--- src/rtl/divider_4bit_seq_if.sv ---
// Bus for the sequential divider: request, operands, results and debug taps.
// Handshake: start is accepted on any clock edge where the divider is idle
// and start=1. Operands are captured at that edge. done pulses for one cycle
// when results are valid. Results stay put until the next accepted start.
interface divider_4bit_seq_if;
  logic       start;
  logic [3:0] dividend;
  logic [3:0] divisor;
  logic       busy;
  logic       done;
  logic [3:0] quotient;
  logic [3:0] remainder;
  logic       div_by_zero;
  logic [1:0] state_dbg;
  logic [3:0] r_dbg;

  modport master (
    output start, dividend, divisor,
    input  busy, done, quotient, remainder, div_by_zero, state_dbg, r_dbg
  );

  modport slave (
    input  start, dividend, divisor,
    output busy, done, quotient, remainder, div_by_zero, state_dbg, r_dbg
  );
endinterface

--- src/rtl/divider_4bit_seq.sv ---
// 4-bit unsigned restoring divider: one trial subtraction per cycle through a
// shared 4-bit subtracter, MSB-first quotient, start/done handshake.
module subtracter_4bit (
  input  logic [3:0] a,
  input  logic [3:0] b,
  output logic [3:0] s,
  output logic       sign
);
  // Magnitude of the difference; sign flags a < b.
  assign sign = (a < b);
  assign s    = sign ? (b - a) : (a - b);
endmodule

module divider_4bit_seq (
  input logic               clk,
  input logic               reset,
  divider_4bit_seq_if.slave bus
);
  typedef enum logic [1:0] {
    IDLE = 2'd0,
    RUN  = 2'd1,
    DONE = 2'd2
  } state_t;

  state_t     state;
  logic [3:0] a_sh;
  logic [3:0] d_reg;
  logic [3:0] r;
  logic [2:0] q;
  logic [1:0] cnt;

  logic [3:0] t;
  logic [3:0] s;
  logic       sign;
  logic [3:0] r_next;
  logic       q_bit;

  // r[3] is always 0 entering a RUN cycle, so the 4-bit trial value is enough.
  assign t      = {r[2:0], a_sh[3]};
  assign r_next = sign ? t : s;
  assign q_bit  = ~sign;

  subtracter_4bit u_sub (
    .a    (t),
    .b    (d_reg),
    .s    (s),
    .sign (sign)
  );

  assign bus.state_dbg = state;
  assign bus.r_dbg     = r;

  always_ff @(posedge clk) begin
    if (reset) begin
      state           <= IDLE;
      a_sh            <= 4'h0;
      d_reg           <= 4'h0;
      r               <= 4'h0;
      q               <= 3'h0;
      cnt             <= 2'd0;
      bus.busy        <= 1'b0;
      bus.done        <= 1'b0;
      bus.quotient    <= 4'h0;
      bus.remainder   <= 4'h0;
      bus.div_by_zero <= 1'b0;
    end else begin
      bus.done <= 1'b0;
      unique case (state)
        IDLE: begin
          if (bus.start) begin
            bus.busy <= 1'b1;
            if (bus.divisor != 4'h0) begin
              a_sh  <= bus.dividend;
              d_reg <= bus.divisor;
              r     <= 4'h0;
              q     <= 3'h0;
              cnt   <= 2'd0;
              state <= RUN;
            end else begin
              // Divide by zero skips the iterations entirely.
              bus.quotient    <= 4'hF;
              bus.remainder   <= bus.dividend;
              bus.div_by_zero <= 1'b1;
              bus.done        <= 1'b1;
              state           <= DONE;
            end
          end
        end
        RUN: begin
          r    <= r_next;
          q    <= {q[1:0], q_bit};
          a_sh <= {a_sh[2:0], 1'b0};
          cnt  <= cnt + 2'd1;
          if (cnt == 2'd3) begin
            bus.quotient    <= {q, q_bit};
            bus.remainder   <= r_next;
            bus.div_by_zero <= 1'b0;
            bus.done        <= 1'b1;
            state           <= DONE;
          end
        end
        DONE: begin
          bus.busy <= 1'b0;
          state    <= IDLE;
        end
        default: state <= IDLE;
      endcase
    end
  end
endmodule
--- src/flat_wrapper.sv ---
// flat-port wrapper written by rule: the top's interface ports become plain ports
module divider_4bit_seq_flat 
  (clk, reset, bus_start, bus_dividend, bus_divisor, bus_busy, bus_done, bus_quotient, bus_remainder, bus_div_by_zero, bus_state_dbg, bus_r_dbg);
  divider_4bit_seq_if bus_i ();
  input logic clk;
  input logic reset;
  input wire logic [$bits(bus_i.start)-1:0] bus_start;
  input wire logic [$bits(bus_i.dividend)-1:0] bus_dividend;
  input wire logic [$bits(bus_i.divisor)-1:0] bus_divisor;
  output wire logic [$bits(bus_i.busy)-1:0] bus_busy;
  output wire logic [$bits(bus_i.done)-1:0] bus_done;
  output wire logic [$bits(bus_i.quotient)-1:0] bus_quotient;
  output wire logic [$bits(bus_i.remainder)-1:0] bus_remainder;
  output wire logic [$bits(bus_i.div_by_zero)-1:0] bus_div_by_zero;
  output wire logic [$bits(bus_i.state_dbg)-1:0] bus_state_dbg;
  output wire logic [$bits(bus_i.r_dbg)-1:0] bus_r_dbg;
  assign bus_i.start = bus_start;
  assign bus_i.dividend = bus_dividend;
  assign bus_i.divisor = bus_divisor;
  assign bus_busy = bus_i.busy;
  assign bus_done = bus_i.done;
  assign bus_quotient = bus_i.quotient;
  assign bus_remainder = bus_i.remainder;
  assign bus_div_by_zero = bus_i.div_by_zero;
  assign bus_state_dbg = bus_i.state_dbg;
  assign bus_r_dbg = bus_i.r_dbg;
  divider_4bit_seq u_core (.clk(clk), .reset(reset), .bus(bus_i));
endmodule
--- config.mk ---
export PLATFORM = ihp-sg13g2
export DESIGN_NAME = divider_4bit_seq_flat
export DESIGN_NICKNAME = d
export VERILOG_FILES = /design/src/rtl/divider_4bit_seq_if.sv /design/src/rtl/divider_4bit_seq.sv /design/src/flat_wrapper.sv
export SDC_FILE = /design/constraint.sdc
export NUM_CORES = 1
export LEC_CHECK = 0
export BUFFER_PORTS_ARGS = -buffer_cell sg13g2_buf_2
export CAP_MARGIN = 0
export CORE_ASPECT_RATIO = 0.7
export CORE_UTILIZATION = 40
export DETAILED_ROUTE_END_ITERATION = 16
export GPL_ROUTABILITY_DRIVEN = 0
export PLACE_DENSITY = 0.72
export SYNTH_ARGS = -nofsm -noshare
export SYNTH_HDL_FRONTEND = slang
export SYNTH_SLANG_ARGS = --single-unit
--- constraint.sdc ---
create_clock -name clk -period 1.6 [get_ports clk]
set_clock_uncertainty 0.15 [all_clocks]
set_input_delay 0.48 -clock clk [delete_from_list [all_inputs] [get_ports clk]]
set_output_delay 0.48 -clock clk [all_outputs]
set_load 0.02 [all_outputs]
--- ihp-sg13g2_excerpts/config.mk ---
# From ihp-sg13g2/config.mk (excerpt)
# The design's config.mk overrides what is set with ?=.
export DONT_USE_CELLS += \
sg13g2_lgcp_1 \
sg13g2_sighold \
sg13g2_slgcp_1 \
sg13g2_dfrbp_2
export IO_PLACER_V ?= Metal2
export IO_PLACER_H ?= Metal3
export MIN_ROUTING_LAYER    ?= Metal2
export MAX_ROUTING_LAYER    ?= Metal5
--- ihp-sg13g2_excerpts/tech.lef ---
# From ihp-sg13g2/lef/sg13g2_tech.lef (excerpt)
LAYER Metal1
  TYPE ROUTING ;
  DIRECTION HORIZONTAL ;
  PITCH 0.42 ;
  WIDTH 0.16 ;
END Metal1
LAYER Metal2
  TYPE ROUTING ;
  DIRECTION VERTICAL ;
  PITCH 0.48 ;
  WIDTH 0.20 ;
END Metal2
LAYER Metal3
  TYPE ROUTING ;
  DIRECTION HORIZONTAL ;
  PITCH 0.42 ;
  WIDTH 0.20 ;
END Metal3
LAYER Metal4
  TYPE ROUTING ;
  DIRECTION VERTICAL ;
  PITCH 0.48 ;
  WIDTH 0.20 ;
END Metal4
LAYER Metal5
  TYPE ROUTING ;
  DIRECTION HORIZONTAL ;
  PITCH 0.42 ;
  WIDTH 0.20 ;
END Metal5
# From ihp-sg13g2/lef/sg13g2_stdcell.lef (excerpt)
SITE CoreSite
  CLASS CORE ;
  SIZE 0.48 BY 3.78 ;
END CoreSite
--- ihp-sg13g2_excerpts/setRC.tcl ---
# From ihp-sg13g2/setRC.tcl (excerpt)
# kohm/um and pF/um, for estimates until the routed wires are extracted.
set_layer_rc -layer Metal2 -resistance 2.53519E-03 -capacitance 1.69121E-04
set_layer_rc -layer Metal3 -resistance 1.54329E-03 -capacitance 1.82832E-04
set_layer_rc -layer Metal4 -resistance 6.31424E-04 -capacitance 1.66454E-04
set_layer_rc -layer Metal5 -resistance 6.84051E-04 -capacitance 8.57431E-05
set_wire_rc -signal -resistance 2.07259E-03 -capacitance 1.73072E-04
set_wire_rc -clock -resistance 2.48603E-03 -capacitance 1.44812E-04
--- ihp-sg13g2_excerpts/cells.lib ---
/* Parts of the Liberty data used for synthesis and timing (excerpt, values as in the source).
   Cells: for some kinds of gate, the type with the most total area after synthesis. Some cells of
   the worst setup path after layout are included. Delay tables are given for some arcs of that
   path. Where several tables fit an arc's edges, the slowest sets its delay; tables that set no
   delay on this path are left out. Everything else is left out. */
/* ihp-sg13g2/lib/sg13g2_stdcell_typ_1p20V_25C.lib */
library (sg13g2_stdcell_typ_1p20V_25C) {
  delay_model : table_lookup;
  capacitive_load_unit (1,pf);
  leakage_power_unit : "1pW";
  time_unit : "1ns";
  voltage_unit : "1V";
  nom_temperature : 25;
  nom_voltage : 1.2;
  operating_conditions (sg13g2_stdcell_typ_1p20V_25C) {
    process : 1;
    temperature : 25;
    voltage : 1.2;
  }
  lu_table_template (TIMING_DELAY_7x7ds1) {
    variable_1 : input_net_transition;
    variable_2 : total_output_net_capacitance;
  }
  cell (sg13g2_a21oi_1) {
    area : 9.072;
    cell_leakage_power : 114.477;
    pin (Y) {
      direction : "output";
      function : "!((A1*A2)+B1)";
      max_capacitance : 0.3;
    }
    pin (A1) {
      direction : "input";
      capacitance : 0.00301392;
    }
    pin (A2) {
      direction : "input";
      capacitance : 0.00304949;
    }
    pin (B1) {
      direction : "input";
      capacitance : 0.00287829;
    }
  }
  cell (sg13g2_a221oi_1) {
    area : 14.5152;
    pin (Y) {
      direction : "output";
      function : "!((A1*A2)+(B1*B2)+C1)";
      max_capacitance : 0.3;
      timing () {
        related_pin : "B2";
        timing_sense : negative_unate;
        timing_type : combinational;
        when : "(A1 * !A2 * B1 * !C1)";
        cell_rise (TIMING_DELAY_7x7ds1) {
          index_1 ("0.0186, 0.0966, 0.174, 0.3294, 0.6408, 1.263, 2.5074");
          index_2 ("0.001, 0.0234, 0.039, 0.0648, 0.108, 0.18, 0.3");
          values ( \
            "0.107336, 0.3069, 0.444153, 0.670791, 1.05023, 1.68157, 2.73412", \
            "0.136267, 0.33759, 0.475176, 0.70241, 1.08132, 1.71433, 2.76564", \
            "0.157489, 0.364341, 0.502094, 0.729024, 1.10886, 1.74051, 2.79396", \
            "0.190059, 0.415989, 0.55627, 0.784059, 1.16386, 1.79589, 2.8489", \
            "0.23475, 0.5061, 0.657984, 0.894278, 1.27707, 1.90975, 2.9628", \
            "0.292029, 0.639331, 0.81966, 1.08393, 1.48967, 2.13348, 3.18669", \
            "0.375875, 0.83052, 1.06028, 1.38107, 1.84952, 2.54799, 3.6347" \
          );
        }
      }
    }
    pin (A1) {
      direction : "input";
      capacitance : 0.00296655;
    }
    pin (A2) {
      direction : "input";
      capacitance : 0.00300247;
    }
    pin (B1) {
      direction : "input";
      capacitance : 0.00292453;
    }
    pin (B2) {
      direction : "input";
      capacitance : 0.00302059;
    }
    pin (C1) {
      direction : "input";
      capacitance : 0.0028559;
    }
  }
  cell (sg13g2_dfrbpq_1) {
    area : 48.9888;
    cell_leakage_power : 510.516;
    pin (Q) {
      direction : "output";
      function : "IQ";
      max_capacitance : 0.3;
      timing () {
        related_pin : "CLK";
        timing_sense : non_unate;
        timing_type : rising_edge;
        cell_fall (TIMING_DELAY_7x7ds1) {
          index_1 ("0.0186, 0.0966, 0.174, 0.3294, 0.6408, 1.263, 2.5074");
          index_2 ("0.001, 0.0234, 0.039, 0.0648, 0.108, 0.18, 0.3");
          values ( \
            "0.154285, 0.209118, 0.243731, 0.300859, 0.396453, 0.555453, 0.820278", \
            "0.191894, 0.246853, 0.281603, 0.338701, 0.434144, 0.593605, 0.857955", \
            "0.217177, 0.272107, 0.306819, 0.363899, 0.459339, 0.618299, 0.883161", \
            "0.253708, 0.308658, 0.343414, 0.400468, 0.495945, 0.654813, 0.919667", \
            "0.304544, 0.359502, 0.394272, 0.451322, 0.546755, 0.705678, 0.97054", \
            "0.373717, 0.428682, 0.463415, 0.520528, 0.615938, 0.774976, 1.03977", \
            "0.460282, 0.51517, 0.549932, 0.607023, 0.702482, 0.861511, 1.12629" \
          );
        }
      }
    }
    pin (CLK) {
      direction : "input";
      capacitance : 0.00276968;
    }
    pin (D) {
      direction : "input";
      capacitance : 0.00141962;
    }
    pin (RESET_B) {
      direction : "input";
      capacitance : 0.00508666;
    }
    ff (IQ,IQN) {
      clear : "RESET_B'";
      clocked_on : "CLK";
      next_state : "D";
    }
  }
  cell (sg13g2_nor2_1) {
    area : 7.2576;
    cell_leakage_power : 82.9235;
    pin (Y) {
      direction : "output";
      function : "!(A+B)";
      max_capacitance : 0.3;
    }
    pin (A) {
      direction : "input";
      capacitance : 0.00304068;
    }
    pin (B) {
      direction : "input";
      capacitance : 0.00291906;
    }
  }
}
# Cells and area after synthesis, for the excerpt's cell types
# synth_cell_usage
cell_type,n,area_um2
dfrbpq_1,30,1469.7
nor2_1,20,145.2
a21oi_1,15,136.1
a221oi_1,6,87.1
other types (24),93,883.2
total,164,2721.2

# Slew, load and delay along the final worst setup path
# Extracted parasitics: loads include the wires, and delays are computed at the effective capacitance, not at the whole load.
# layout_path_start
path_type,register to register
launch_clock_arrival_ns,0.2244
# layout_arcs
cell_type,arc,edges,wire_delay_in_ns,input_slew_ns,load_pF,cell_delay_ns
dfrbpq_1,CLK to Q,rise to fall,0.0000,0.0398,0.0216,0.2148
nand2b_1,A_N to Y,fall to fall,0.0002,0.0738,0.0110,0.1285
a221oi_1,B2 to Y,fall to rise,0.0001,0.0785,0.0041,0.1576
buf_2,A to X,rise to rise,0.0001,0.1215,0.0197,0.1303
a21oi_2,A2 to Y,rise to fall,0.0005,0.0529,0.0194,0.0936
nor3_1,C to Y,fall to rise,0.0004,0.0809,0.0078,0.1368
mux2_2,S to X,rise to fall,0.0001,0.1372,0.0131,0.2252
a221oi_1,B2 to Y,fall to rise,0.0001,0.0502,0.0035,0.1410
# layout_capture
arrival_ns,1.4538
t_required_ns,1.5290
slack_ns,0.0752

==> key figures <==
Clocking
  – CTS max path bufs: 2
  – Post-CTS Hold Fix Bufs: 0
  – Clk root buf: buf_4
  – Later-pin clock latency in the skew report: 0.22 ns
  – Cts bufs inserted: 9
  – Clk pin slew, worst setup/hold paths: 0.04 ns
  – CTS H-tree depth: 3
  – CTS tree: done
  – Clock sinks: 30

STA
  – Worst Tran Pin Value: 0.205 ns
  – Final period utilization: 95.3%
  – Final min period: 1.52 ns
  – Max-fanout violation count: 0
  – Rel. slew slack: 91.8%
  – WHS: 0.155 ns
  – Slew Viols, Final: 0
  – F_max: 656 MHz
  – Setup violators final: 0
  – Final hold viol count: 0
  – RSZ-0062 raised after global routing: yes

Cells and area
  – Most frequent cells in the layout: buf_2 (32), dfrbpq_1 (30), tiehi (30)
  – Area delta synth->final: 24.4%
  – Most common cell after layout, fill and taps aside: buf_2
  – Fillcell total: 372
  – Fraction of layout cells with a size suffix above 1: 19.4%
  – Area occupied by multi-input gates: 1100 um2
  – NumNets Final: 253
  – N_diodes: 0
  – Final Non-Filler Cells: 242
  – Register area: 1470 um2

Setup path
  – Setup CP Type: reg2reg
  – Peak fanout along the critical path: 4
  – Most frequent cell on the critical path: a221oi_1
  – CP delay by family, top: compound AO/OA/AOI/OAI gates
  – Worst Setup End Kind: flop
  – Arr. time, crit path: 1.45 ns
  – Critical-path cell list: nand2b_1 -> a221oi_1 -> buf_2 -> a21oi_2 -> nor3_1 -> mux2_2 -> a221oi_1
  – CP bufs+invs: 1
  – CP required: 1.53 ns
  – Crit-path slowest cell: mux2_2
  – Startpoint Class: flop
  – Slowest stage delay, CP: 0.23 ns

Route
  – DR vias: 1294
  – WL Metal4: 114 um
  – Vias/cell: 5.35
  – Wire length per cell: 22.3 um
  – First-pass DRT Iterations: 4
  – Antenna viol nets, final: 0
  – Drt drc: 0
  – Metal2 Routed Length: 2750 um
  – WL Metal3: 2530 um
  – Initial drt markers: 116
  – Drt total wl: 5390 um

Floorplan
  – I/O pins: 28
  – Num rows: 17
  – Initial Util: 43.3%
  – Core Area: 6290 um2
  – Die area: 13900 um2
  – Tap Count: 0
  – Die W: 134 um
  – Die Y: 104 um

Placement
  – Placed insts: 230
  – Buffers on Ports: 27
  – Post-DP HPWL: 4260 um

Power and ir drop
  – LEAKAGE: 192 nW
  – Pwr Density: 478 nW/um2
  – VDD IR max: 3.52 mV

GRT
  – First-pass GRT wire length: 8730 um
  – Gr ovfl total: 0
  – Initial antenna violation count: 0
  – Vias in the first global route: 1360
  – Total Routing Usage GR: 6.01%
  – Largest net degree at the start of global routing: 9

Synthesis
  – Netlist cell types: 28
  – Syn Inst Count: 164
  – Post-synthesis simple-gate area fraction: 20.7%
  – Xor/xnor share of the synthesized area: 2.13%
  – Main combinational cell family by area after synthesis: simple AND/OR/NAND/NOR gates
  – Post-Syn Area: 2720 um2
  – Post-synth top flop: dfrbpq_1
  – Mux contribution to synthesized area: 1.40%
  – Synth warnings: 1
  – #FFs+latches synth: 30
  – Sequential-to-total area share from yosys stat: 54.0%
  – Post-synth top area share: 54.0%
  – Top cells by area, synth: dfrbpq_1 (54%), nor2_1 (5.3%), a21oi_1 (5.0%)
  – Biggest area consumer among synthesized cells: dfrbpq_1
  – Synthesized area per cell: 16.6 um2
  – Compound-Gate Fraction of Synth Area: 15.9%

Worst hold path
  – Hold Crit Class: reg2reg

Status
  – Outcome: complete, no violations

Run
  – MaxCap Viol Count: 0
what timing repair did:
item / 4_1_cts / 5_1_grt
resized for setup: 1 / 0
setup endpoints to repair: 1 / 2
cloned: 0 / 0
setup buffers: 1 / 0
pin swaps: 1 / 0
synthesized netlist by cell type, drive strengths merged (5+ instances only):
library cell  instances
a21oi                15
a221oi                6
a22oi                11
buf                   9
dfrbpq               30
inv                  11
nand2                14
nand2b                5
nor2                 20
nor3                 11
o21ai                 7
or2                   6
per-stage QoR:
stage | cell area, um2 | util [%] | TNS [ns] | worst slack [ns] | power (mW)
after detailed placement | 3230 | 51.3 | 0 | 0.00216 | 1.23
final | 3390 | 53.8 | 0 | 0.0752 | 1.62
after floorplan | 2930 | - | 0 | 0.140 | 1.18
after CTS | 3390 | 53.8 | 0 | 0.0839 | 1.63
after global placement | 3230 | 51.3 | 0 | 0.0293 | 1.23
after global routing | 3390 | 53.8 | -0.0607 | -0.0324 | 1.69
layout make-up:
| cell class | count | share of cell area, % |
|---|---|---|
| flip-flops and latches | 30 | 43.4 |
| multi-input cells | 113 | 32.4 |
| clock buffers | 9 | 3.86 |
| clock inverters | 2 | 0.322 |
| repair buffers | 47 | 11.8 |
| inverters | 11 | 1.77 |
| tie cells | 30 | 6.43 |
power by group:
part / switching [mW] / internal (mW)
logic: 0.0957 / 0.0648
registers: 0.0157 / 1.05
clock network: 0.182 / 0.209
worst paths after layout:
path	slack (ns)	endpoint	depth (start not counted)	startpoint
max reg2reg	0.08	u_core.bus.remainder[0]$_SDFFE_PP0P_	7	u_core.d_reg[1]$_SDFFE_PP0P_
max	0.08	u_core.bus.remainder[0]$_SDFFE_PP0P_	7	u_core.d_reg[1]$_SDFFE_PP0P_
min reg2reg	0.15	u_core.a_sh[1]$_SDFFE_PP0P_	2	u_core.a_sh[1]$_SDFFE_PP0P_
min	0.15	u_core.a_sh[1]$_SDFFE_PP0P_	2	u_core.a_sh[1]$_SDFFE_PP0P_
metal layers:
layer,share of wire [%],track usage [%]
Metal2,51,14.5
Metal3,47,10.1
Metal5,0,0
Metal4,2.1,0
tightest hold or removal path, delay by kind of cell (launching register included):
family / cells / cell delay, ns
flops: 1 / 0.18
simple gates: 1 / 0.03
compound gates: 1 / 0.05
cell families (layout without fill, tap and decap cells):
logic type / after synthesis / count (layout)
flip-flops: 30 / 30
AND/OR/NAND/NOR: 66 / 66
buffers and inverters: 20 / 69
multiplexers: 2 / 2
AO/OA/AOI/OAI: 41 / 41
XOR/XNOR: 4 / 4
other: 1 / 30
Note: power is estimated with default switching activity, not from simulation.
